<file path="config.mk">
export PLATFORM = ihp-sg13g2
export DESIGN_NAME = down_counter
export DESIGN_NICKNAME = d
export VERILOG_FILES = /design/src/rtl/down_counter.sv
export SDC_FILE = /design/constraint.sdc
export NUM_CORES = 1
export LEC_CHECK = 0
export BUFFER_PORTS_ARGS = -buffer_cell sg13g2_buf_2
export CELL_PAD_IN_SITES_DETAIL_PLACEMENT = 1
export CELL_PAD_IN_SITES_GLOBAL_PLACEMENT = 1
export CORE_AREA = 20 20 83 86
export CTS_CLUSTER_SIZE = 5
export DETAILED_ROUTE_END_ITERATION = 8
export DIE_AREA = 0 0 103 106
export PLACE_DENSITY = 0.43
export SETUP_SLACK_MARGIN = 0.15
export SYNTH_ARGS = -nofsm -noshare
export SYNTH_HDL_FRONTEND = slang
export SYNTH_SLANG_ARGS = --single-unit
</file>
<file path="constraint.sdc">
create_clock -name Clk -period 1.1 [get_ports Clk]
set_clock_uncertainty 0.2 [all_clocks]
set_input_delay 0.11 -clock Clk [delete_from_list [all_inputs] [get_ports Clk]]
set_output_delay 0.11 -clock Clk [all_outputs]
set_load 0.01 [all_outputs]
</file>
<file path="src/rtl/down_counter.sv">
// -----------------------------------------------------------------------------
// down_counter
//
// Loadable WIDTH-bit down counter with a one-shot countdown FSM.
// The decrement is a ripple chain of half-subtractor stages, the subtract
// counterpart of the half-adder up counter. The counter free-runs and wraps
// on En. A Load arms a countdown: Busy stays high while it runs, and a
// single-cycle Done pulse marks the enabled edge that takes Count from 1 to 0.
//
// Ports
//   Clk      in   clock, rising-edge active
//   Rst      in   asynchronous active-low reset; release is synchronous to Clk
//   En       in   count enable, decrement by one per enabled edge
//   Load     in   synchronous load strobe, has priority over En
//   LoadVal  in   WIDTH-bit value captured on Load
//   Count    out  registered counter value
//   Borrow   out  combinational borrow-out of the top subtractor stage
//   Busy     out  registered, high while the FSM is in RUN
//   Done     out  registered, one-cycle pulse on entry to EXPIRED
// -----------------------------------------------------------------------------
module down_counter #(
    parameter int WIDTH = 3
) (
    input  logic             Clk,
    input  logic             Rst,
    input  logic             En,
    input  logic             Load,
    input  logic [WIDTH-1:0] LoadVal,
    output logic [WIDTH-1:0] Count,
    output logic             Borrow,
    output logic             Busy,
    output logic             Done
);

    typedef enum logic [1:0] {
        ST_IDLE    = 2'b00,
        ST_RUN     = 2'b01,
        ST_EXPIRED = 2'b10
    } state_t;

    localparam logic [WIDTH-1:0] COUNT_ZERO = {WIDTH{1'b0}};
    localparam logic [WIDTH-1:0] COUNT_ONE  = {{(WIDTH-1){1'b0}}, 1'b1};

    logic [WIDTH-1:0] count_r;
    state_t           state_r;
    logic             busy_r;
    logic             done_r;

    logic [WIDTH:0]   b_s;   // borrow chain, b_s[0] is the chain input
    logic [WIDTH-1:0] d_s;   // decremented value

    // Ripple half-subtractor chain; Load suppresses the chain input so a
    // loading cycle never reports a borrow.
    always_comb begin
        b_s    = {(WIDTH+1){1'b0}};
        d_s    = COUNT_ZERO;
        b_s[0] = En & ~Load;
        for (int i = 0; i < WIDTH; i++) begin
            d_s[i]   = count_r[i] ^ b_s[i];
            b_s[i+1] = ~count_r[i] & b_s[i];
        end
    end

    // Counter register and countdown FSM with registered Busy/Done.
    always_ff @(posedge Clk or negedge Rst) begin
        if (!Rst) begin
            count_r <= COUNT_ZERO;
            state_r <= ST_IDLE;
            busy_r  <= 1'b0;
            done_r  <= 1'b0;
        end else begin
            if (Load) begin
                count_r <= LoadVal;
                if (LoadVal != COUNT_ZERO) begin
                    state_r <= ST_RUN;
                    busy_r  <= 1'b1;
                    done_r  <= 1'b0;
                end else begin
                    // A zero load expires immediately.
                    state_r <= ST_EXPIRED;
                    busy_r  <= 1'b0;
                    done_r  <= 1'b1;
                end
            end else begin
                if (En) begin
                    count_r <= d_s;
                end else begin
                    count_r <= count_r;
                end
                case (state_r)
                    ST_IDLE: begin
                        state_r <= ST_IDLE;
                        busy_r  <= 1'b0;
                        done_r  <= 1'b0;
                    end
                    ST_RUN: begin
                        // Terminal edge: this decrement takes Count to zero.
                        if (En && (count_r == COUNT_ONE)) begin
                            state_r <= ST_EXPIRED;
                            busy_r  <= 1'b0;
                            done_r  <= 1'b1;
                        end else begin
                            state_r <= ST_RUN;
                            busy_r  <= 1'b1;
                            done_r  <= 1'b0;
                        end
                    end
                    ST_EXPIRED: begin
                        state_r <= ST_EXPIRED;
                        busy_r  <= 1'b0;
                        done_r  <= 1'b0;
                    end
                    default: begin
                        // Unused encoding recovers to IDLE.
                        state_r <= ST_IDLE;
                        busy_r  <= 1'b0;
                        done_r  <= 1'b0;
                    end
                endcase
            end
        end
    end

    assign Count  = count_r;
    assign Borrow = b_s[WIDTH];
    assign Busy   = busy_r;
    assign Done   = done_r;

endmodule

</file>
==> results by group, run 1 <==
Synth
  • Count leader, synth: dfrbpq_1
  • Synth Instances: 33
  • Avg Inst Size Synth: about 17 um^2
  • Largest family of logic cells by synthesized area: simple AND/OR/NAND/NOR gates
  • Post-synthesis mux area share: 0%
  • Top cells by area, synth: dfrbpq_1 52%, o21ai_1 6.4%, nor2b_2 4.5%
  • Simple-Gate Fraction of Synth Area: about a quarter
  • Compound-cell area share of the yosys netlist: 15.6%
  • Top cell type by total area after synthesis: dfrbpq_1
  • Top cells by count, synth: 6 x dfrbpq_1, 4 x o21ai_1, 3 x nand2_1, 3 x nor2_1
  • Synth cell types: 18
  • Share of the synthesized area in the top cell type: about half
  • Post-Syn Area: around 570 um^2
  • XOR/XNOR Fraction of Synth Area: 2.56%
  • Synth warn: 1
  • Sequential area share after synthesis: between 50% and 60%
  • Commonest register cell after synthesis: dfrbpq_1
  • Post-synthesis net count: 40
  • Synthesized flop and latch total: 6

Outcome
  • Status: finished, violations left
  • Failing checks: hold timing

Global routing
  • Largest net degree at the start of global routing: 9
  • Initial antenna violation count: 0
  • First-pass GRT wire length: 2.04 mm
  • Tot GR Track Use: roughly 1.9%
  • Number of global-route vias before repair: between 300 and 400
  • Total grt overflow: 0

Floorplanning
  • # Taps: 0
  • Starting Density: 15.0%
  • Die X: roughly 100 um
  • Core ar.: roughly 0.0038 mm^2
  • Row count: 16
  • Die Span Y: around 110 um
  • Die Area: approximately 0.011 mm^2
  • I/O pin count: 13

Timing
  • Hold Vio Cnt, Final: 1
  • Setup tns final: 0 ns
  • RSZ-0062 raised after global routing: yes
  • Hold slack: -0.00626 ns
  • Worst-margin pin slew: approximately 0.16 ns
  • Final number of max-transition violations: 0
  • Max Fclk: around 1.1 GHz
  • Rel. slew slack: 93.6%
  • Pins over their fanout limit: 0
  • Period utilisation layout: 86.5%
  • Tmin final: ~0.95 ns
  • # setup viols final: 0

Critical path
  • CP cell instances: or2_1 -> nor3_2 -> buf_2
  • Crit Path Category: reg2out
  • CP max FO: 4
  • CP max stage cell: dfrbpq_2
  • Worst EP arrival: around 0.64 ns
  • Slowest cell delay on critical path: around 0.20 ns
  • Crit end category: output pin
  • WP buf/inv: 1
  • Worst setup SP type: register
  • Data required, critical path: 0.79 ns
  • Delay-heaviest family, CP: flip-flops

Final layout
  • Ratio of cells with drive above 1 in the final layout: between 40% and 50%
  • Final Util: between 20% and 30%
  • Multi-input combinational cell area: ~260 um^2
  • Antenna Cells: 0
  • Layout net count: 71
  • Fillcell total: 285
  • Area Overhead vs Synth: 50.8%
  • Sequential standard cell area: 301 um^2

Placement
  • PortBufs: 12
  • HPWL Detailed: 1.03 mm
  • Routability Congestion: 0.466

Route
  • Vias: roughly 310
  • Iteration-0 DRC Markers: 15
  • Drt drc: 0
  • Vias/cell: ~5.0
  • DRT Pass-1 Iters: 3
  • Number of routed nets with antenna violations: 0
  • Wire per inst: ~23 um
  • Routed wire length: 1.41 mm

Power
  • Max IR drop VDD: around 1.6 mV
  • Power per cell area: roughly 630 mW/mm^2
  • Leak Pwr: ~0.18 uW

CTS
  • CTS max path bufs: 2
  • Clock Latency Late Sink: 0.15 ns
  • CTS tree: done
  • Clock root buffer: buf_2
  • Clk pin slew, worst setup/hold paths: ~0.040 ns
  • Num CTS Buffers: 3
  • CTS sink cnt: 6
  • H-Tree Depth: 1

Run
  • MaxCap Viol Count: 0

Hold path
  • Hold WC Path Type: in2reg
cell type report:
type,count,area share (%)
clock buffers,3,3.18
multi-input cells,25,30.1
flip-flops and latches,6,35.2
repair buffers,27,30.9
inverters,1,0.636
tightest hold or removal path: cells and delay by family:
family	cells	cell delay (ns)
AND/OR/NAND/NOR	2	0.10
AO/OA/AOI/OAI	1	0.04
buffers and inverters	1	0.05
routing by layer:
| layer | vias up | wire length (um) | part of all wire, % | track usage [%] |
|---|---|---|---|---|
| Metal1 | 176 | - | - | - |
| Metal2 | 137 | 828 | 59 | 4.87 |
| Metal3 | 0 | 583 | 41 | 3.09 |
| Metal4 | 0 | 0 | 0 | 0 |
| Metal5 | - | 0 | 0 | 0 |
sequential cells by signal, indices dropped and copies added (netlist names):
register and cells:
Count 3, Done 1, Busy 1, state_r 1
cells in the final DEF (no fill, tap or decap), drive strengths merged:
master and instances:
nand2 3, nor3 1, buf 25, nand4 1, nor2b 3, dlygate4sd3 5
xor2 1, a21oi 2, a21o 1, dfrbpq 6, nand3b 1, or2 1
o21ai 4, nand2b 2, inv 1, nor2 3, a22oi 2
kinds of logic (layout without fill, tap and decap cells):
family	count (synthesis)	after routing
flops	6	6
simple gates	15	15
xor+xnor	1	1
buf+inv	2	31
compound gates	9	9
metrics by stage:
stage	cell area, um^2	std cells	hold WS [ns]	power, uW	setup WS [ns]
floorplan	568	33	0.00701	370	0.215
global placement	677	46	0.118	409	0.166
detailed placement	677	46	0.116	406	0.174
CTS	811	58	-0.0321	531	0.134
global route	856	62	0.0151	565	0.0889
finish	856	62	-0.00626	539	0.149
path summary, 6_finish.rpt:
path | startpoint | to | slack (ns) | depth (start not counted)
setup / recovery | Count[2]$_DFFE_PN0P_ | Borrow | 0.15 | 3
hold / removal | LoadVal[2] | Done$_DFF_PN0_ | -0.006 | 4
setup reg to reg | Count[2]$_DFFE_PN0P_ | Busy$_DFF_PN0_ | 0.16 | 5
hold reg to reg | state_r[1]$_DFF_PN0_ | state_r[1]$_DFF_PN0_ | 0.14 | 2
max in group asynchronous | Rst | state_r[1]$_DFF_PN0_ | 0.31 | 2
min in group asynchronous | Rst | Count[0]$_DFFE_PN0P_ | 0.36 | 2
timing repair:
| action | CTS | global route |
|---|---|---|
| hold buffers | 4 | 1 |
| setup endpoints to repair | 1 | 4 |
| pin swaps | 1 | 4 |
| endpoints found under the hold margin | 7 | 1 |
| resized for setup | 3 | 3 |
| setup buffers | 5 | 3 |
power breakdown:
part / internal (uW) / switching (uW) / total (uW)
Combinational: 59.0 / 47.2 / 106
Sequential: 319 / 8.04 / 327
Clock: 53.6 / 51.9 / 106
(Power assumes the default switching activity.)
==> run 2, diff against run 1 <==
- clock period: 1.1 -> 1 ns (I/O delays scaled with it)
==> run 2 against run 1 <==
The flow still finishes with violations (hold timing). Sequential share of layout area up 1.1 points. Cell area fell by 3.0%. Die area did not move. Clock power up 25%. Critical path type unchanged. Critical endpoint unchanged. Largest power group unchanged.
==> results by group, run 2 (synthesized netlist as in run 1, its figures left out) <==
CTS
  • Clk pin slew, worst setup/hold paths: 0.04 ns (about the same)
  • Clock Latency Late Sink: 0.15 ns (about the same)
  • H-Tree Depth: 1 (unchanged)
  • Num CTS Buffers: 3 (unchanged)
  • CTS tree: done
  • Clock root buffer: buf_2
  • CTS max path bufs: 2 (unchanged)
  • CTS Hold Bufs: 1 (-3)
  • CTS sink cnt: 6 (unchanged)

Final layout
  • Commonest non-fill, non-tap cell in the layout: buf_2
  • Multi-input combinational cell area: 263 um^2 (+2.1%)
  • Most frequent cells in the layout: 19 x buf_2, 10 x buf_1, 4 x dfrbpq_2, 4 x o21ai_1, 3 x nand2_1
  • Layout net count: 70 (-1.4%)
  • Ratio of cells with drive above 1 in the final layout: 46.8% (+6.5 points)
  • Final Util: 22.0% (-0.67 points)
  • Area Overhead vs Synth: 46.3%
  • Max reg flops: 3 (unchanged)
  • Sequential standard cell area: 301 um^2 (unchanged)
  • Fillcell total: 293 (+2.8%)
  • Antenna Cells: 0 (unchanged)

Critical path
  • Crit. Startpoint: Count[2]$_DFFE_PN0P_
  • Reg-to-reg critical path startpoint: Count[2]$_DFFE_PN0P_
  • CP cell instances: or2_1 -> nor3_2 -> buf_2
  • R2r endpoint: Busy$_DFF_PN0_
  • Worst reg2reg setup slack: 0.06 ns (-0.10 ns)
  • CP max FO: 3 (-1)
  • Worst EP arrival: 0.65 ns (about the same)
  • Crit end category: output pin
  • Crit path to: Borrow
  • Slowest cell delay on critical path: 0.19 ns (about the same)
  • CP max stage cell: dfrbpq_2
  • Data required, critical path: 0.70 ns (-0.09 ns)
  • Worst R2R Path Depth: 5 (unchanged)
  • Worst setup SP type: register
  • Crit Path Category: reg2out

Route
  • Iteration-0 DRC Markers: 9 (-6)
  • Vias: 310 (-0.96%)
  • Wire per inst: 24.6 um (+8.3%)
  • Routed wire length: 1.53 mm (+8.3%)
  • Drt drc: 0 (unchanged)
  • DRT Pass-1 Iters: 2 (-1)
  • Number of routed nets with antenna violations: 0 (unchanged)
  • Vias/cell: 5.00 (-0.96%)

Timing
  • Tmin final: 0.953 ns
  • Max Fclk: 1.05 GHz
  • Setup tns final: 0 ns (unchanged)
  • Rel. slew slack: 94.3% (+0.73 points)
  • Worst-margin pin slew: 0.143 ns (-0.0182 ns)
  • # setup viols final: 0 (unchanged)
  • Final WS setup: 0.0467 ns (-0.102 ns)
  • Hold Vio Cnt, Final: 5 (+4)
  • Final number of max-transition violations: 0 (unchanged)
  • RSZ-0062 raised after global routing: yes
  • Pins over their fanout limit: 0 (unchanged)
  • Hold slack: -0.0498 ns (-0.0435 ns)
  • Period utilisation layout: between 90 and 100%

Floorplanning
  • I/O pin count: 13 (unchanged)
  • Die Area: 0.0109 mm^2 (unchanged)
  • Die Span Y: 106 um (unchanged)
  • Row count: 16 (unchanged)
  • Core ar.: 0.00377 mm^2 (unchanged)
  • # Taps: 0 (unchanged)
  • Starting Density: 15.0% (unchanged)
  • Die X: 103 um (unchanged)

Placement
  • Routability Congestion: 0.471 (+0.97%)
  • Pre-CTS WS: 0.0858 ns (-0.0881 ns)
  • HPWL Detailed: 1.07 mm (+3.9%)
  • PortBufs: 12 (unchanged)

Power
  • Power per cell area: 737 mW/mm^2 (+17%)
  • Leak Pwr: 0.182 uW (-0.45%)
  • Max IR drop VDD: 2.33 mV (+43%)
  • Total power: 613 uW (+14%)

Hold path
  • Hold WC Path Type: in2reg

Global routing
  • Largest net degree at the start of global routing: 9 (unchanged)
  • Total grt overflow: 0 (unchanged)
  • First-pass GRT wire length: 2.26 mm (+11%)
  • Tot GR Track Use: 2.15% (+0.22 points)
  • Metal2 usage: 4.97% (+0.092 points)
  • Gr busiest metal: Metal2
  • Grt Metal3 use: 3.79% (+0.69 points)
  • Number of global-route vias before repair: 350 (+2.3%)
  • Initial antenna violation count: 0 (unchanged)
  • Metal4 Use GR: 0% (unchanged)

Outcome
  • Failing checks: hold timing
  • Status: finished, violations left

Run
  • MaxCap Viol Count: 0 (unchanged)
## run 2: cell count changes in the layout (fill, tap and decap cells not counted)
cell           delta
buf_2             +3
a21oi_1           -1
a21oi_2           +1
dlygate4sd3_1     -4
buf_1             +1
## run 2: worst max-delay path: cells and delay by family (launching register included)
| family | cells | cell delay, ns |
|---|---|---|
| buffers and inverters | 1 | 0.11 |
| flip-flops | 1 | 0.19 |
| AND/OR/NAND/NOR | 2 | 0.20 |
## run 2: how the worst min path moves through the flow
stage / startpoint / to / slack, ns / depth (start not counted)
final: LoadVal[0] / Count[0]$_DFFE_PN0P_ / -0.05 / 2
after global routing: LoadVal[0] / Count[0]$_DFFE_PN0P_ / -0.05 / 2
after CTS: LoadVal[0] / Count[0]$_DFFE_PN0P_ / -0.05 / 2
after detailed placement: LoadVal[0] / Count[0]$_DFFE_PN0P_ / 0.11 / 2
after global placement: LoadVal[0] / Count[0]$_DFFE_PN0P_ / 0.11 / 2
after floorplan: Rst / Count[2]$_DFFE_PN0P_ / -0.003 / 0
## run 2: power breakdown
| group | switching (uW) | total [uW] | internal (uW) |
|---|---|---|---|
| clock network | 62.3 | 133 | 70.3 |
| registers | 6.86 | 358 | 351 |
| logic | 58.8 | 122 | 63.4 |
## run 2: metal layers
| metal | share of wire [%] | wire (um) | vias up |
|---|---|---|---|
| Metal5 | 0 | 0 | - |
| Metal4 | 1.5 | 23 | 0 |
| Metal1 | - | - | 175 |
| Metal3 | 49 | 744 | 4 |
| Metal2 | 50 | 759 | 131 |
## run 2: layout make-up
class,count,share of cell area [%]
timing repair buffer,26,27.3
clock buffer,4,4.15
multi-input combinational,25,31.7
sequential,6,36.2
inverter,1,0.655
## run 2: through the flow
stage | hold WS [ns] | cells | instance area [um^2]
after floorplan | -0.00299 | 33 | 573
after global placement | 0.109 | 46 | 684
after detailed placement | 0.112 | 46 | 684
after CTS | -0.0528 | 62 | 818
after global routing | -0.0517 | 62 | 831
final | -0.0498 | 62 | 831
## run 2: timing repair
action                                  in CTS  in global routing
endpoints found under the hold margin       11                  4
resized for setup                            2                  4
pin swaps                                    5                  3
setup buffers                               11                  0
endpoints found under the setup margin       5                  9
==> run 3, diff against run 2 <==
- ABC_AREA: default -> 1
- PLACE_DENSITY: 0.43 -> 0.44
==> run 3 against run 2 <==
Combinational power is 4% lower. Sequential share of layout area is 1.7 points lower. Die area is the same. Non-clock buffer count fell by 3. Critical path type unchanged. Largest power group unchanged. Flip-flop and latch count did not move. The run still ends with hold timing unresolved. Clock-buffer cell count shrank 1.
==> results by group, run 3 <==
Outcome
  • Status: finished, violations left
  • Failing checks: hold timing

Power
  • Leak Pwr: 0.180 uW (-1.1%)
  • Power per cell area: 681 mW/mm^2 (-7.7%)
  • Max IR drop VDD: 3.06 mV (+32%)
  • Total power: 587 uW (-4.3%)

Synth
  • Share of the synthesized area in the top cell type: 50.9% (-0.82 points)
  • Post-Syn Area: 577 um^2 (+1.6%)
  • Synthesized flop and latch total: 6 (unchanged)
  • Synth warn: 1 (unchanged)
  • Top cells by area, synth: dfrbpq_1 51%, nand3_1 11%, nand2_1 8.8%
  • Post-synthesis net count: 47 (+18%)
  • Synth cell types: 15 (-3)
  • Avg Inst Size Synth: 14.4 um^2 (-16%)
  • Synth Instances: 40 (+21%)
  • Commonest register cell after synthesis: dfrbpq_1
  • Top cells by count, synth: 7 x nand2_1, 7 x nand3_1, 6 x dfrbpq_1
  • Top cell type by total area after synthesis: dfrbpq_1
  • Sequential area share after synthesis: 50.9% (-0.82 points)

Route
  • Number of routed nets with antenna violations: 0 (unchanged)
  • Wire per inst: 22.8 um (-7.4%)
  • Routed wire length: 1.51 mm (-1.4%)
  • Iteration-0 DRC Markers: 8 (-1)
  • Drt drc: 0 (unchanged)
  • Vias/cell: 5.21 (+4.2%)
  • DRT Pass-1 Iters: 2 (unchanged)
  • Vias: 344 (+11%)

Timing
  • RSZ-0062 raised after global routing: yes
  • Worst-margin pin slew: 0.122 ns (-0.0214 ns)
  • Rel. slew slack: 95.1% (+0.85 points)
  • # setup viols final: 0 (unchanged)
  • Period utilisation layout: 98.5% (+3.2 points)
  • Hold slack: -0.0238 ns (+0.0260 ns)
  • Hold Vio Cnt, Final: 3 (-2)
  • Max Fclk: 1.02 GHz (-3.2%)
  • Final WS setup: 0.0149 ns (-0.0317 ns)
  • Pins over their fanout limit: 0 (unchanged)
  • Tmin final: 0.985 ns (+0.0317 ns)
  • Final number of max-transition violations: 0 (unchanged)

Placement
  • PortBufs: 12 (unchanged)
  • Routability Congestion: 0.483 (+2.7%)
  • HPWL Detailed: 1.14 mm (+6.5%)
  • Pre-CTS WS: 0.104 ns (+0.0185 ns)

Critical path
  • R2r endpoint: state_r[1]$_DFF_PN0_
  • CP max FO: 2 (-1)
  • Worst R2R Path Depth: 6 (+1)
  • Reg-to-reg critical path startpoint: Count[0]$_DFFE_PN0P_
  • Worst reg2reg setup slack: 0.08 ns (+0.02 ns)
  • Worst setup SP type: register
  • Crit Path Category: reg2out
  • Worst EP arrival: 0.69 ns (+0.04 ns)
  • Data required, critical path: 0.70 ns (about the same)
  • Crit end category: output pin

Hold path
  • Hold EP: Count[1]$_DFFE_PN0P_
  • Hold_sp: LoadVal[1]
  • Hold Path Cell Cnt: 3 (+1)
  • Hold WC Path Type: in2reg

Floorplanning
  • Die Span Y: 106 um (unchanged)
  • Die Area: 0.0109 mm^2 (unchanged)
  • Die X: 103 um (unchanged)
  • Starting Density: 15.3% (+0.24 points)
  • # Taps: 0 (unchanged)
  • Core ar.: 0.00377 mm^2 (unchanged)
  • I/O pin count: 13 (unchanged)
  • Row count: 16 (unchanged)

Run
  • MaxCap Viol Count: 0 (unchanged)

CTS
  • Num CTS Buffers: 3 (unchanged)
  • CTS tree: done
  • CTS sink cnt: 6 (unchanged)
  • CTS max path bufs: 2 (unchanged)
  • H-Tree Depth: 1 (unchanged)
  • Clock root buffer: buf_2
  • Clock Latency Late Sink: 0.14 ns (about the same)
  • Clk pin slew, worst setup/hold paths: 0.04 ns (about the same)
  • CTS Hold Bufs: 2 (+1)

Final layout
  • Ratio of cells with drive above 1 in the final layout: 39.4% (-7.4 points)
  • Commonest non-fill, non-tap cell in the layout: buf_2
  • Antenna Cells: 0 (unchanged)
  • Max reg flops: 3 (unchanged)
  • Most frequent cells in the layout: 15 x buf_2, 7 x nand3_1, 7 x buf_1, 5 x nand2_1, 4 x dfrbpq_1
  • Layout net count: 75 (+7.1%)
  • Area Overhead vs Synth: 49.4%

Global routing
  • First-pass GRT wire length: 2.22 mm (-1.6%)
  • Initial antenna violation count: 0 (unchanged)
  • Largest net degree at the start of global routing: 7 (-2)
  • Number of global-route vias before repair: 388 (+11%)
  • Total grt overflow: 0 (unchanged)
  • Tot GR Track Use: 1.94% (-0.21 points)
-- run 3: changes by cell type after synthesis, sizes merged, moves of 2 or more --
cell,delta
o21ai,-3
a22oi,-2
nand3,+7
inv,+5
nand2,+4
-- run 3: how the worst max path moves through the flow --
stage,from,endpoint,slack [ns],cells after the start
finish,Count[0]$_DFFE_PN0P_,Borrow,0.01,4
floorplan,Count[0]$_DFFE_PN0P_,Count[2]$_DFFE_PN0P_,0.15,5
global placement,Load,Busy$_DFF_PN0_,0.11,5
global route,Count[1]$_DFFE_PN0P_,Borrow,-0.05,4
CTS,Count[0]$_DFFE_PN0P_,Borrow,-0.005,4
detailed placement,Load,Count[1]$_DFFE_PN0P_,0.10,6
-- run 3: worst max-delay path, stage by stage (launching register included) --
cell	delay [ns]
dfrbpq_2	0.19
nor2_2	0.06
nand3_1	0.13
nor2b_2	0.07
buf_2	0.09
-- run 3: per-layer routing --
| metal | track usage [%] | up-vias | wire [um] |
|---|---|---|---|
| Metal5 | 0 | - | 0 |
| Metal4 | 0 | 0 | 0 |
| Metal3 | 3.46 | 0 | 714 |
| Metal2 | 4.41 | 157 | 792 |
| Metal1 | - | 187 | - |
-- run 3: final cells by class --
type	count	area, um^2
flip-flops and latches	6	298
clock buffers	3	27.2
inverters	6	41.7
repair buffers	23	240
fillers	302	2910
multi-input cells	28	256
-- run 3: kinds of logic (layout without fill, tap and decap cells) --
family | count (synthesis) | count (layout) | share of synthesized area, %
simple gates | 26 | 26 | 39.9
flops | 6 | 6 | 50.9
buf+inv | 6 | 32 | 5.97
compound gates | 2 | 2 | 3.14
-- run 3: report_power, final --
group          switching [uW]  internal [uW]
sequential               10.0            348
clock                    52.2           58.8
combinational            53.0           63.9
-- run 3: stage by stage --
stage	utilization [%]	cells	cell area, um^2	setup TNS [ns]
final	22.8	66	862	0
after floorplan	-	40	577	0
after CTS	20.4	60	771	-0.00493
after global placement	18.4	53	693	0
after detailed placement	18.4	53	693	0
after global routing	22.8	66	862	-0.0458
-- run 3: what timing repair did --
item                                   CTS  global route
setup buffers                            2             6
endpoints found under the hold margin   10             2
pin swaps                                1             1
resized for setup                        2             9
cloned                                   0             0
setup endpoints to repair                4             7
